## src/rtl/pe_drain_8.sv

```systemverilog
// Drain stage for one systolic column: skewed capture, saturate/requantise, show-ahead FIFO out.
// Define PE_DRAIN_ROUND_EN for round-half-up requantisation; the default build truncates (floor).
module pe_drain_8 #(
  parameter int INT_BW = 5,
  parameter int FRA_BW = 3,
  parameter int MUL_BW = 16,
  parameter int ACC_BW = 32,
  parameter int DEPTH  = 4
) (
  input  logic                     clk,
  input  logic                     rst_n,
  input  logic                     start_i,
  input  logic [7:0]               lat_i,
  input  logic [7:0]               cnt_i,
  input  logic signed [ACC_BW-1:0] acc_i,
  output logic signed [MUL_BW-1:0] res_o,
  output logic                     res_vld_o,
  input  logic                     res_rdy_i,
  output logic                     busy_o,
  output logic                     done_o,
  output logic                     ovf_o
);

  localparam int AW    = $clog2(DEPTH);
  localparam int SAT_W = INT_BW + 2 * FRA_BW;
  localparam int Q_W   = INT_BW + FRA_BW;
  localparam logic signed [ACC_BW-1:0] SAT_MAX = ACC_BW'((1 << SAT_W) - 1);
  localparam logic signed [ACC_BW-1:0] SAT_MIN = -(ACC_BW'(1 << SAT_W));
  localparam logic signed [ACC_BW-1:0] Q_MAX   = ACC_BW'((1 << Q_W) - 1);
  localparam logic signed [ACC_BW-1:0] Q_MIN   = -(ACC_BW'(1 << Q_W));
`ifdef PE_DRAIN_ROUND_EN
  localparam logic signed [ACC_BW-1:0] RND     = ACC_BW'(1 << (FRA_BW - 1));
`endif

  typedef enum logic [1:0] {IDLE, WAIT, CAPT, FLUSH} state_t;

  state_t                   state;
  logic [7:0]               wcnt, ccnt;
  logic                     done, ovf;
  logic [AW:0]              wr_ptr, rd_ptr, level;
  logic [MUL_BW-1:0]        mem [DEPTH];
  logic [MUL_BW-1:0]        last;
  logic                     empty, full, pop, capt, push, drop, next_empty;
  logic signed [ACC_BW-1:0] sat, rnd, shf;
  logic [MUL_BW-1:0]        conv;

  // Sign-extension to MUL_BW falls out of slicing the full-width signed clamp result.
  always_comb begin
    sat = acc_i;
    if (acc_i > SAT_MAX)      sat = SAT_MAX;
    else if (acc_i < SAT_MIN) sat = SAT_MIN;
`ifdef PE_DRAIN_ROUND_EN
    rnd = sat + RND;
`else
    rnd = sat;
`endif
    shf = rnd >>> FRA_BW;
    if (shf > Q_MAX)      conv = Q_MAX[MUL_BW-1:0];
    else if (shf < Q_MIN) conv = Q_MIN[MUL_BW-1:0];
    else                  conv = shf[MUL_BW-1:0];
  end

  assign empty = (wr_ptr == rd_ptr);
  assign full  = (wr_ptr[AW] != rd_ptr[AW]) && (wr_ptr[AW-1:0] == rd_ptr[AW-1:0]);
  assign level = wr_ptr - rd_ptr;
  assign pop   = !empty && res_rdy_i;
  assign capt  = (state == CAPT);
  // A same-cycle pop frees a slot, so a full FIFO only drops when nothing leaves.
  assign push  = capt && (!full || pop);
  assign drop  = capt && full && !pop;
  assign next_empty = !push && (empty || (level == (AW+1)'(1) && pop));

  // done is raised one cycle ahead of the empty FIFO so it lands while still in FLUSH.
  always_ff @(posedge clk or negedge rst_n) begin
    if (!rst_n) begin
      state <= IDLE;
      wcnt  <= '0;
      ccnt  <= '0;
      done  <= 1'b0;
      ovf   <= 1'b0;
    end else begin
      done <= 1'b0;
      if (drop) ovf <= 1'b1;
      case (state)
        IDLE: if (start_i) begin
          wcnt <= lat_i;
          ccnt <= cnt_i;
          ovf  <= 1'b0;
          if (cnt_i == 8'd0)      state <= FLUSH;
          else if (lat_i != 8'd0) state <= WAIT;
          else                    state <= CAPT;
        end
        WAIT: begin
          wcnt <= wcnt - 8'd1;
          if (wcnt == 8'd1) state <= CAPT;
        end
        CAPT: begin
          ccnt <= ccnt - 8'd1;
          if (ccnt == 8'd1) state <= FLUSH;
        end
        FLUSH: begin
          if (done)            state <= IDLE;
          else if (next_empty) done  <= 1'b1;
        end
        default: state <= IDLE;
      endcase
    end
  end

  always_ff @(posedge clk or negedge rst_n) begin
    if (!rst_n) begin
      wr_ptr <= '0;
      rd_ptr <= '0;
      last   <= '0;
    end else begin
      if (push) wr_ptr <= wr_ptr + (AW+1)'(1);
      if (pop) begin
        rd_ptr <= rd_ptr + (AW+1)'(1);
        last   <= mem[rd_ptr[AW-1:0]];
      end
    end
  end

  always_ff @(posedge clk) begin
    if (push) mem[wr_ptr[AW-1:0]] <= conv;
  end

  assign res_o     = empty ? last : mem[rd_ptr[AW-1:0]];
  assign res_vld_o = !empty;
  assign busy_o    = (state != IDLE);
  assign done_o    = done;
  assign ovf_o     = ovf;

endmodule

```

## config.mk

```make
export PLATFORM = ihp-sg13g2
export DESIGN_NAME = pe_drain_8
export DESIGN_NICKNAME = d
export VERILOG_FILES = /design/src/rtl/pe_drain_8.sv
export SDC_FILE = /design/constraint.sdc
export NUM_CORES = 1
export LEC_CHECK = 0
export ABC_AREA = 1
export BUFFER_PORTS_ARGS = -buffer_cell sg13g2_buf_2
export CAP_MARGIN = 20
export CORE_MARGIN = 20
export CORE_UTILIZATION = 50
export DETAILED_ROUTE_END_ITERATION = 10
export GPL_TIMING_DRIVEN = 0
export PLACE_DENSITY = 0.85
export SLEW_MARGIN = 20
export SYNTH_ARGS = -nofsm -noshare
export SYNTH_HDL_FRONTEND = slang
export SYNTH_SLANG_ARGS = --single-unit
```

## constraint.sdc

```tcl
create_clock -name clk -period 1.51 [get_ports clk]
set_input_delay 0.151 -clock clk [delete_from_list [all_inputs] [get_ports clk]]
set_output_delay 0.151 -clock clk [all_outputs]
set_load 0.02 [all_outputs]
```

==> results by group, run 1 <==
Clock tree
  – Max Root-Sink Buffers: 2
  – Clock Latency Late Sink: 330 ps
  – CTS tree: done
  – Clk slew on worst S/H paths: 30 ps
  – Hold Buf Count CTS: 0
  – H-tree depth: 4
  – Clk root buf: buf_4
  – CTS Buf Count: 17
  – # clock sinks: 71

Placement
  – Placed wire-length estimate: 12.8 mm
  – RD Place Congestion: 0.548
  – DP Area: 8400 um^2
  – Port-buffer cells: 68

Floorplan
  – Core area: 14100 um^2
  – Num ports: 72
  – Starting Density: 0.519
  – DIE AREA: 25900 um^2
  – Row cnt: 31
  – Die Ht: 161 um
  – Tap Cells: 0
  – Die width: 161 um

Pwr
  – VDD IR-drop max: 36200 uV
  – Gate power share: 0.495
  – Leak Pwr: 0.355 uW
  – P_int: 7310 uW
  – Power share of the clock group: 0.124
  – P per Cell Area: 1140 nW/um^2
  – Switching Share: 0.326
  – Seq pwr share: 0.381
  – Switch Pwr: 3530 uW
  – Overall power: 10800 uW

STA
  – Max-slew violations: 0
  – Hold_ws: 14.5 ps
  – Actual slew at the worst max-slew pin: 274 ps
  – Crit path time final: 1750 ps
  – Final period utilization: 1.16
  – Skew final: 3.08 ps
  – RSZ-0062 raised after global routing: yes
  – Slew HR: 0.891
  – F_max: 572 MHz
  – Final setup margin: -238 ps
  – Hold violation total from the final report: 0
  – Final setup violation count: 16
  – Max-fanout violation count: 1

Global routing
  – Initial antenna violation count: 0
  – Vias in the first global route: 4075
  – Global-route wire length before repair: 26.6 mm
  – GRT Metal2 Usage: 0.247
  – GRT overflow: 0
  – Most used routing layer: Metal2
  – Largest net degree at the start of global routing: 17
  – Metal4 Track Usage GR: 0.00438
  – GR Util Metal3: 0.122
  – Tot GR Track Use: 0.0895

Logic synthesis
  – Leading post-synthesis cells by cell area: dfrbpq_1 47%, nand2_1 13%, o21ai_1 7.3%
  – Mapped Cells: 533
  – Top-area cell type share of the netlist area: 0.475
  – Post-synthesis sequential area ratio: 0.475
  – YS warnings: 1
  – Post-Syn Area: 7330 um^2
  – Dominant cell by count in the synthesized netlist: nand2_1
  – Yosys top cell by area: dfrbpq_1
  – Syn avg cell area: 13.7 um^2
  – Distinct cells, synth: 29
  – Main synth FF type: dfrbpq_1
  – Post-synth top cells: 136 x nand2_1, 71 x dfrbpq_1, 59 x o21ai_1
  – Flop and latch count out of synthesis: 71

Hold path
  – Worst Min Path Start: acc_i[31]
  – HP Class: in2reg

Routing
  – DR iter-0 viols: 308
  – DRC violations left: 0
  – Pre-antenna DRT Iters: 4
  – Via count: 4143
  – Routed Antenna Nets: 0
  – Via density: 5.85
  – Routed WL per cell: 24.1 um
  – Detailed Route WL: 17.0 mm

Setup path
  – Crit-path max FO: 8
  – Worst Path Required: 1360 ps
  – Worst reg2reg startpoint: rd_ptr[1]
  – Critical setup path kind: reg2out
  – Crit start category: flip-flop
  – CP startpoint: rd_ptr[1]
  – Worst EP arrival: 1600 ps
  – Crit end category: output pin

Cells and area
  – Area Overhead vs Synth: 30.3%
  – Final instance area: 9550 um^2
  – Ant diodes: 0
  – Core Util, Final: 0.676
  – Layout Nets: 753
  – Fraction of layout instances using a drive strength above 1: 0.213

Status
  – Failing checks: max-fanout violations, negative setup slack
  – Status: finished, violations left

Run
  – Max-Cap Viols: 0
worst max-delay path, stage by stage (launching register included):
cell      delay, ps
dfrbpq_1        190
buf_8            80
xnor2_1          90
nand3_1         150
nor2_2          130
inv_4            60
buf_8            80
buf_16           70
o21ai_1         130
buf_8           140
buf_8            80
buf_8            70
final cells by class:
type / instances / area, um^2
plain buffers: 26 / 455
clock buffers: 17 / 392
clock inverters: 9 / 49.0
fillers: 688 / 4570
inverters: 59 / 350
multi-input cells: 376 / 3240
flip-flops and latches: 71 / 3480
tie cells: 36 / 261
repair buffers: 114 / 1320
repair_timing:
action,in CTS,in global routing
setup endpoints to repair,18,69
pin swaps,7,9
cloned,0,0
setup buffers,27,7
resized for setup,56,20
endpoints found under the hold margin,0,0
per-layer routing:
| layer | up-vias | routed length (um) |
|---|---|---|
| Metal4 | 2 | 897 |
| Metal5 | - | 10 |
| Metal2 | 1883 | 9520 |
| Metal1 | 2088 | - |
| Metal3 | 170 | 6610 |
placed cells by master (no fill, tap or decap), types with 8 or more instances in the layout:
master	synthesis	final
tiehi	1	36
nor2_1	52	50
xnor2_1	8	8
nand2_1	136	135
buf_8	2	42
buf_1	12	29
inv_1	51	58
o21ai_1	59	59
nand3_1	42	42
buf_2	5	69
dfrbpq_1	71	70
buf_4	7	14
a22oi_1	13	13
a21oi_1	28	27
metrics by stage:
step                      std cells  worst slack, ps  setup TNS, ps
after global routing            708             -380          -5140
after CTS                       713             -171          -2460
after global placement          636             57.4              0
final                           708             -238          -2830
after detailed placement        663             -166          -1210
after floorplan                 568             54.6              0
flip-flops by register name, indices dropped and copies added, names as in the netlist:
register / count
done_o: 1
wr_ptr: 3
ovf_o: 1
last: 9
mem: 36
rd_ptr: 3
state: 2
wcnt: 8
ccnt: 8
cell families (layout without fill, tap and decap cells):
group | after synthesis | in the layout | share of synthesized area
AOI/OAI and AO/OA | 102 | 102 | 0.130
xor gates and xnor gates | 9 | 9 | 0.0178
DFF | 71 | 71 | 0.475
and+or+nand+nor | 263 | 263 | 0.286
other | 1 | 36 | 0.000990
buffers and inverters | 85 | 225 | 0.0847
muxes | 2 | 2 | 0.00495
power groups by stage:
stage               clock network, uW  logic [uW]  registers (uW)
floorplan                           0        2540            4060
global placement                    0        3460            4110
detailed placement                  0        3760            4140
CTS                              1360        4740            4120
global route                     1420        5820            4180
finish                           1340        5360            4130
final timing paths:
check	cells after the start	slack, ps	to
worst max-delay path	11	-240	res_o[14]
worst min-delay path	3	10	mem[0][15]
worst max register to register	12	130	mem[3][0]
worst min register to register	2	290	ovf_o
max in group asynchronous	4	670	ccnt[0]
min in group asynchronous	2	230	done_o
Note: power is estimated with default switching activity, not from simulation.
==> run 2: changes to the inputs <==
--- a/config.mk
+++ b/config.mk
@@ -6,13 +6,14 @@
 export NUM_CORES = 1
 export LEC_CHECK = 0
 export ABC_AREA = 1
-export BUFFER_PORTS_ARGS = -buffer_cell sg13g2_buf_2
 export CAP_MARGIN = 20
-export CORE_MARGIN = 20
+export CORE_MARGIN = 35
 export CORE_UTILIZATION = 50
 export DETAILED_ROUTE_END_ITERATION = 10
+export DONT_BUFFER_PORTS = 1
 export GPL_TIMING_DRIVEN = 0
-export PLACE_DENSITY = 0.85
+export HOLD_SLACK_MARGIN = 0.03
+export PLACE_DENSITY = 0.79
 export SLEW_MARGIN = 20
 export SYNTH_ARGS = -nofsm -noshare
 export SYNTH_HDL_FRONTEND = slang
==> results by group, run 2 (synthesized netlist as in run 1, its figures left out) <==
Clock tree
  – Clock Latency Late Sink: 340 ps
  – CTS tree: done
  – Clk root buf: buf_4
  – CTS Buf Count: 17
  – # clock sinks: 71
  – Clk slew on worst S/H paths: 30 ps
  – H-tree depth: 4
  – Max Root-Sink Buffers: 2

Routing
  – Via count: 4023
  – DRC violations left: 0
  – Pre-antenna DRT Iters: 5
  – DR iter-0 viols: 277
  – Detailed Route WL: 17.6 mm
  – Via density: 6.02
  – Routed Antenna Nets: 0
  – Routed WL per cell: 26.4 um

Cells and area
  – Flip-flop count of the largest register after layout: 36
  – Area Overhead vs Synth: 24.3%
  – Final instance area: 9110 um^2
  – Fraction of layout instances using a drive strength above 1: 0.145
  – Most frequent cells in the layout: 130 x nand2_1, 67 x dfrbpq_1, 59 x o21ai_1, 55 x inv_1, 48 x nor2_1
  – Final std cells w/o fill: 668
  – Layout Nets: 713
  – Leading cell type in the layout, fill and taps excluded: nand2_1
  – Ant diodes: 0
  – Core Util, Final: 0.643

Setup path
  – Crit path depth: 8
  – Worst EP arrival: 1810 ps
  – Crit start category: flip-flop
  – Crit end category: output pin
  – Crit-path max FO: 8
  – Worst Path Required: 1360 ps
  – Critical setup path kind: reg2out
  – Critical path's top delay family: buffers and inverters
  – Worst path slowest cell: o21ai_1
  – Crit-path cells: xnor2_1 > nand3_1 > nor2_2 > inv_2 > buf_8 > buf_16 > o21ai_1 > buf_2
  – Buf/Inv on CP: 4
  – Slowest Stage Delay on Critical Path: 430 ps
  – R2R depth: 15

Run
  – Max-Cap Viols: 0

Pwr
  – VDD IR-drop max: 35900 uV
  – Seq pwr share: 0.420
  – P per Cell Area: 1080 nW/um^2
  – P_int: 6450 uW
  – Switch Pwr: 3420 uW
  – Gate power share: 0.442
  – Leak Pwr: 0.382 uW
  – Switching Share: 0.347
  – Power share of the clock group: 0.138

Floorplan
  – Die width: 191 um
  – Num ports: 72
  – Starting Density: 0.517
  – Row cnt: 31
  – Tap Cells: 0
  – Die Ht: 191 um
  – Core area: 14200 um^2
  – DIE AREA: 36500 um^2

Global routing
  – GRT overflow: 0
  – Global-route wire length before repair: 26.9 mm
  – Largest net degree at the start of global routing: 36
  – Tot GR Track Use: 0.0643
  – Initial antenna violation count: 0
  – Vias in the first global route: 3969

STA
  – Max-fanout violation count: 1
  – RSZ-0062 raised after global routing: yes
  – Actual slew at the worst max-slew pin: 546 ps
  – Hold_ws: 44.8 ps
  – F_max: 510 MHz
  – Final setup violation count: 27
  – Final setup margin: -451 ps
  – Max-slew violations: 0
  – Skew final: 6.17 ps
  – Slew HR: 0.782
  – Hold violation total from the final report: 0
  – Crit path time final: 1960 ps
  – Final period utilization: 1.30

Placement
  – RD Place Congestion: 0.554
  – DP Area: 7740 um^2
  – DP Cell Count: 590
  – Port-buffer cells: 0
  – Placed wire-length estimate: 13.0 mm

Status
  – Failing checks: max-fanout violations, negative setup slack
  – Status: finished, violations left

Hold path
  – HP Class: in2reg
  – Hold path depth: 3
[run 2: layout make-up]
cell class	count	area (um^2)
flip-flops and latches	71	3490
fillers	689	5060
repair buffers	76	1010
plain buffers	24	292
clock inverters	9	49.0
inverters	59	352
multi-input cells	376	3270
clock buffers	17	392
tie cells	36	261
[run 2: worst paths after layout]
check | from | end | slack (ps)
setup / recovery | wr_ptr[1] | res_o[9] | -450
hold / removal | cnt_i[1] | ccnt[1] | 40
setup reg to reg | wr_ptr[1] | last[0] | -130
hold reg to reg | mem[3][5] | mem[3][5] | 290
max in group asynchronous | rst_n | ccnt[7] | 610
min in group asynchronous | rst_n | state[1] | 600
[run 2: timing repair]
| item | CTS | global route |
|---|---|---|
| pin swaps | 7 | 9 |
| setup buffers | 37 | 15 |
| hold buffers | 12 | 1 |
| resized for setup | 66 | 26 |
| endpoints found under the setup margin | 17 | 75 |
| endpoints found under the hold margin | 49 | 1 |
[run 2: metal layers]
layer,GRT usage,wire (um),vias up
Metal5,0,20,-
Metal4,0,1190,2
Metal3,0.0938,7090,200
Metal2,0.171,9310,1814
Metal1,-,-,2007
[run 2: through the flow]
stage / setup TNS, ps / setup slack (ps) / power [uW]
3_5_place_dp: -3330 / -420 / 7540
4_1_cts: -20110 / -477 / 9690
6_report: -4840 / -451 / 9870
3_3_place_gp: -1150 / -165 / 7260
5_1_grt: -7780 / -554 / 10400
2_1_floorplan: 0 / 54.6 / 6600
[run 2: power groups by stage]
| stage | Combinational, uW | Clock, uW | Sequential [uW] |
|---|---|---|---|
| after detailed placement | 3390 | 0 | 4150 |
| final | 4360 | 1360 | 4150 |
| after floorplan | 2540 | 0 | 4060 |
| after CTS | 4180 | 1380 | 4130 |
| after global routing | 4770 | 1460 | 4200 |
| after global placement | 3140 | 0 | 4120 |
[run 2: tightest hold or removal path, stage by stage]
cell     delay [ps]
inv_1            40
a22oi_1          70
a21o_1           80
==> run 3: changes to the inputs <==
==> constraint.sdc (replaced) <==
create_clock -name clk -period 2.3 [get_ports clk]
set_input_delay 0.23 -clock clk [delete_from_list [all_inputs] [get_ports clk]]
set_output_delay 0.23 -clock clk [all_outputs]
set_load 0.02 [all_outputs]
==> results by group, run 3 (synthesized netlist as in run 1, its figures left out) <==
Clock tree
  – Clk root buf: buf_4
  – Clock Latency Late Sink: 340 ps
  – CTS tree: done
  – Clk slew on worst S/H paths: 30 ps
  – # clock sinks: 71
  – CTS Buf Count: 17
  – H-tree depth: 4
  – Max Root-Sink Buffers: 2

Routing
  – WL Metal4: 730 um
  – Via density: 6.07
  – Pre-antenna DRT Iters: 6
  – Routed Antenna Nets: 0
  – Detailed Route WL: 16.3 mm
  – DRC violations left: 0
  – Routed WL per cell: 26.0 um
  – DR iter-0 viols: 219
  – WL Metal2: 8.61 mm
  – Via count: 3805
  – Metal3 wire len: 6.97 mm

Status
  – Failing checks: max-fanout violations
  – Status: finished, violations left

Cells and area
  – Fill cells: 760
  – Most frequent cells in the layout: 136 x nand2_1, 71 x dfrbpq_1, 59 x inv_1, 59 x o21ai_1, 51 x nor2_1
  – Area Overhead vs Synth: 13.5%
  – Reg area: 3480 um^2
  – Leading cell type in the layout, fill and taps excluded: nand2_1
  – Ant diodes: 0
  – Layout Nets: 672
  – Flip-flop count of the largest register after layout: 36
  – Multi-input logic area: 3230 um^2
  – Fraction of layout instances using a drive strength above 1: 0.0925

Pwr
  – Gate power share: 0.392
  – VDD IR-drop max: 12100 uV
  – P per Cell Area: 711 nW/um^2
  – Overall power: 5920 uW
  – Switching Share: 0.349
  – Power share of the clock group: 0.151
  – P_int: 3850 uW
  – Seq pwr share: 0.458
  – Switch Pwr: 2070 uW
  – Leak Pwr: 0.409 uW

Setup path
  – Reg2Reg Capture Point: mem[3][5]
  – Most used cell, CP: buf_2
  – R2R depth: 10
  – Worst path slowest cell: o21ai_1
  – Slowest Stage Delay on Critical Path: 450 ps
  – CP startpoint: rd_ptr[1]
  – Critical path's top delay family: buffers and inverters
  – Crit start category: flip-flop
  – Worst Setup EP: res_o[10]
  – Buf/Inv on CP: 5
  – Crit end category: output pin
  – Critical setup path kind: reg2out
  – Worst EP arrival: 1930 ps
  – Worst Path Required: 2070 ps
  – Flop2flop setup slack: 820 ps
  – Crit-path max FO: 8
  – Crit path depth: 9
  – Worst reg2reg startpoint: state[1]
  – Crit-path cells: buf_8 > xnor2_1 > nand3_1 > nor2_2 > inv_1 > buf_2 > buf_4 > o21ai_1 > buf_2

Global routing
  – Global-route wire length before repair: 25.0 mm
  – Tot GR Track Use: 0.0600
  – GRT overflow: 0
  – Initial antenna violation count: 0
  – Vias in the first global route: 3775
  – Largest net degree at the start of global routing: 33

Floorplan
  – DIE AREA: 36500 um^2
  – Num ports: 72
  – Core area: 14200 um^2
  – Starting Density: 0.517
  – Row cnt: 31
  – Tap Cells: 0
  – Die width: 191 um
  – Die Ht: 191 um

STA
  – RSZ-0062 raised after global routing: no
  – Max-fanout violation count: 1
  – Crit path time final: 2160 ps
  – F_max: 464 MHz
  – Post-route setup TNS: 0 ps
  – Skew final: 5.99 ps
  – Final setup violation count: 0
  – Max-slew violations: 0
  – Final period utilization: 0.937
  – Hold violation total from the final report: 0
  – Slew HR: 0.778
  – Actual slew at the worst max-slew pin: 558 ps

Placement
  – Port-buffer cells: 0
  – Placed wire-length estimate: 13.0 mm
  – RD Place Congestion: 0.554

Hold path
  – Hold path depth: 2
  – HP Class: in2reg

Run
  – Max-Cap Viols: 0
-- run 3: cell types whose count changed in the layout (fill, tap and decap cells not counted), moves of 6 or more --
| cell | delta |
|---|---|
| dlygate4sd3_1 | -10 |
| nand2_1 | +6 |
| nand2_2 | -6 |
| buf_1 | -11 |
| buf_8 | -14 |
-- run 3: what timing repair did --
action,4_1_cts,5_1_grt
pin swaps,1,3
resized for setup,8,4
setup buffers,0,3
hold endpoints to repair,33,0
hold buffers,3,0
endpoints found under the setup margin,7,7
-- run 3: metrics by stage --
stage	utilization	cells	worst slack, ps	hold WS [ps]	cell area [um^2]
finish	0.587	627	144	49.2	8320
global route	0.587	627	8.92	47.6	8320
CTS	0.582	619	5.50	40.9	8250
detailed placement	0.546	590	291	284	7740
global placement	0.535	568	546	279	7580
floorplan	-	568	766	264	7580
-- run 3: cell type report --
cell class | count | share of cell area
clock buffers | 17 | 0.0471
clock inverters | 9 | 0.00589
plain buffers | 26 | 0.0353
inverters | 59 | 0.0410
flip-flops and latches | 71 | 0.418
tie cells | 36 | 0.0314
repair buffers | 33 | 0.0332
multi-input cells | 376 | 0.388
-- run 3: worst min-delay path by stage --
stage                         start    endpoint  slack (ps)
after floorplan           wr_ptr[2]   wr_ptr[2]         260
final                     acc_i[31]  mem[1][15]          50
after CTS                 acc_i[31]  mem[1][15]          40
after detailed placement  rd_ptr[2]   rd_ptr[2]         280
after global placement    wr_ptr[2]   wr_ptr[2]         280
after global routing      acc_i[31]  mem[1][15]          50
-- run 3: power groups by stage --
stage	sequential [uW]	clock, uW	combinational (uW)
finish	2710	892	2320
floorplan	2660	0	1670
global placement	2710	0	2060
global route	2740	956	2590
detailed placement	2720	0	2230
CTS	2710	904	2290
-- run 3: routing by layer --
metal,share of wire,global-route usage,vias up
Metal2,0.53,0.154,1736
Metal5,0.0011,0,-
Metal4,0.045,0,2
Metal1,-,-,1925
Metal3,0.43,0.0925,142
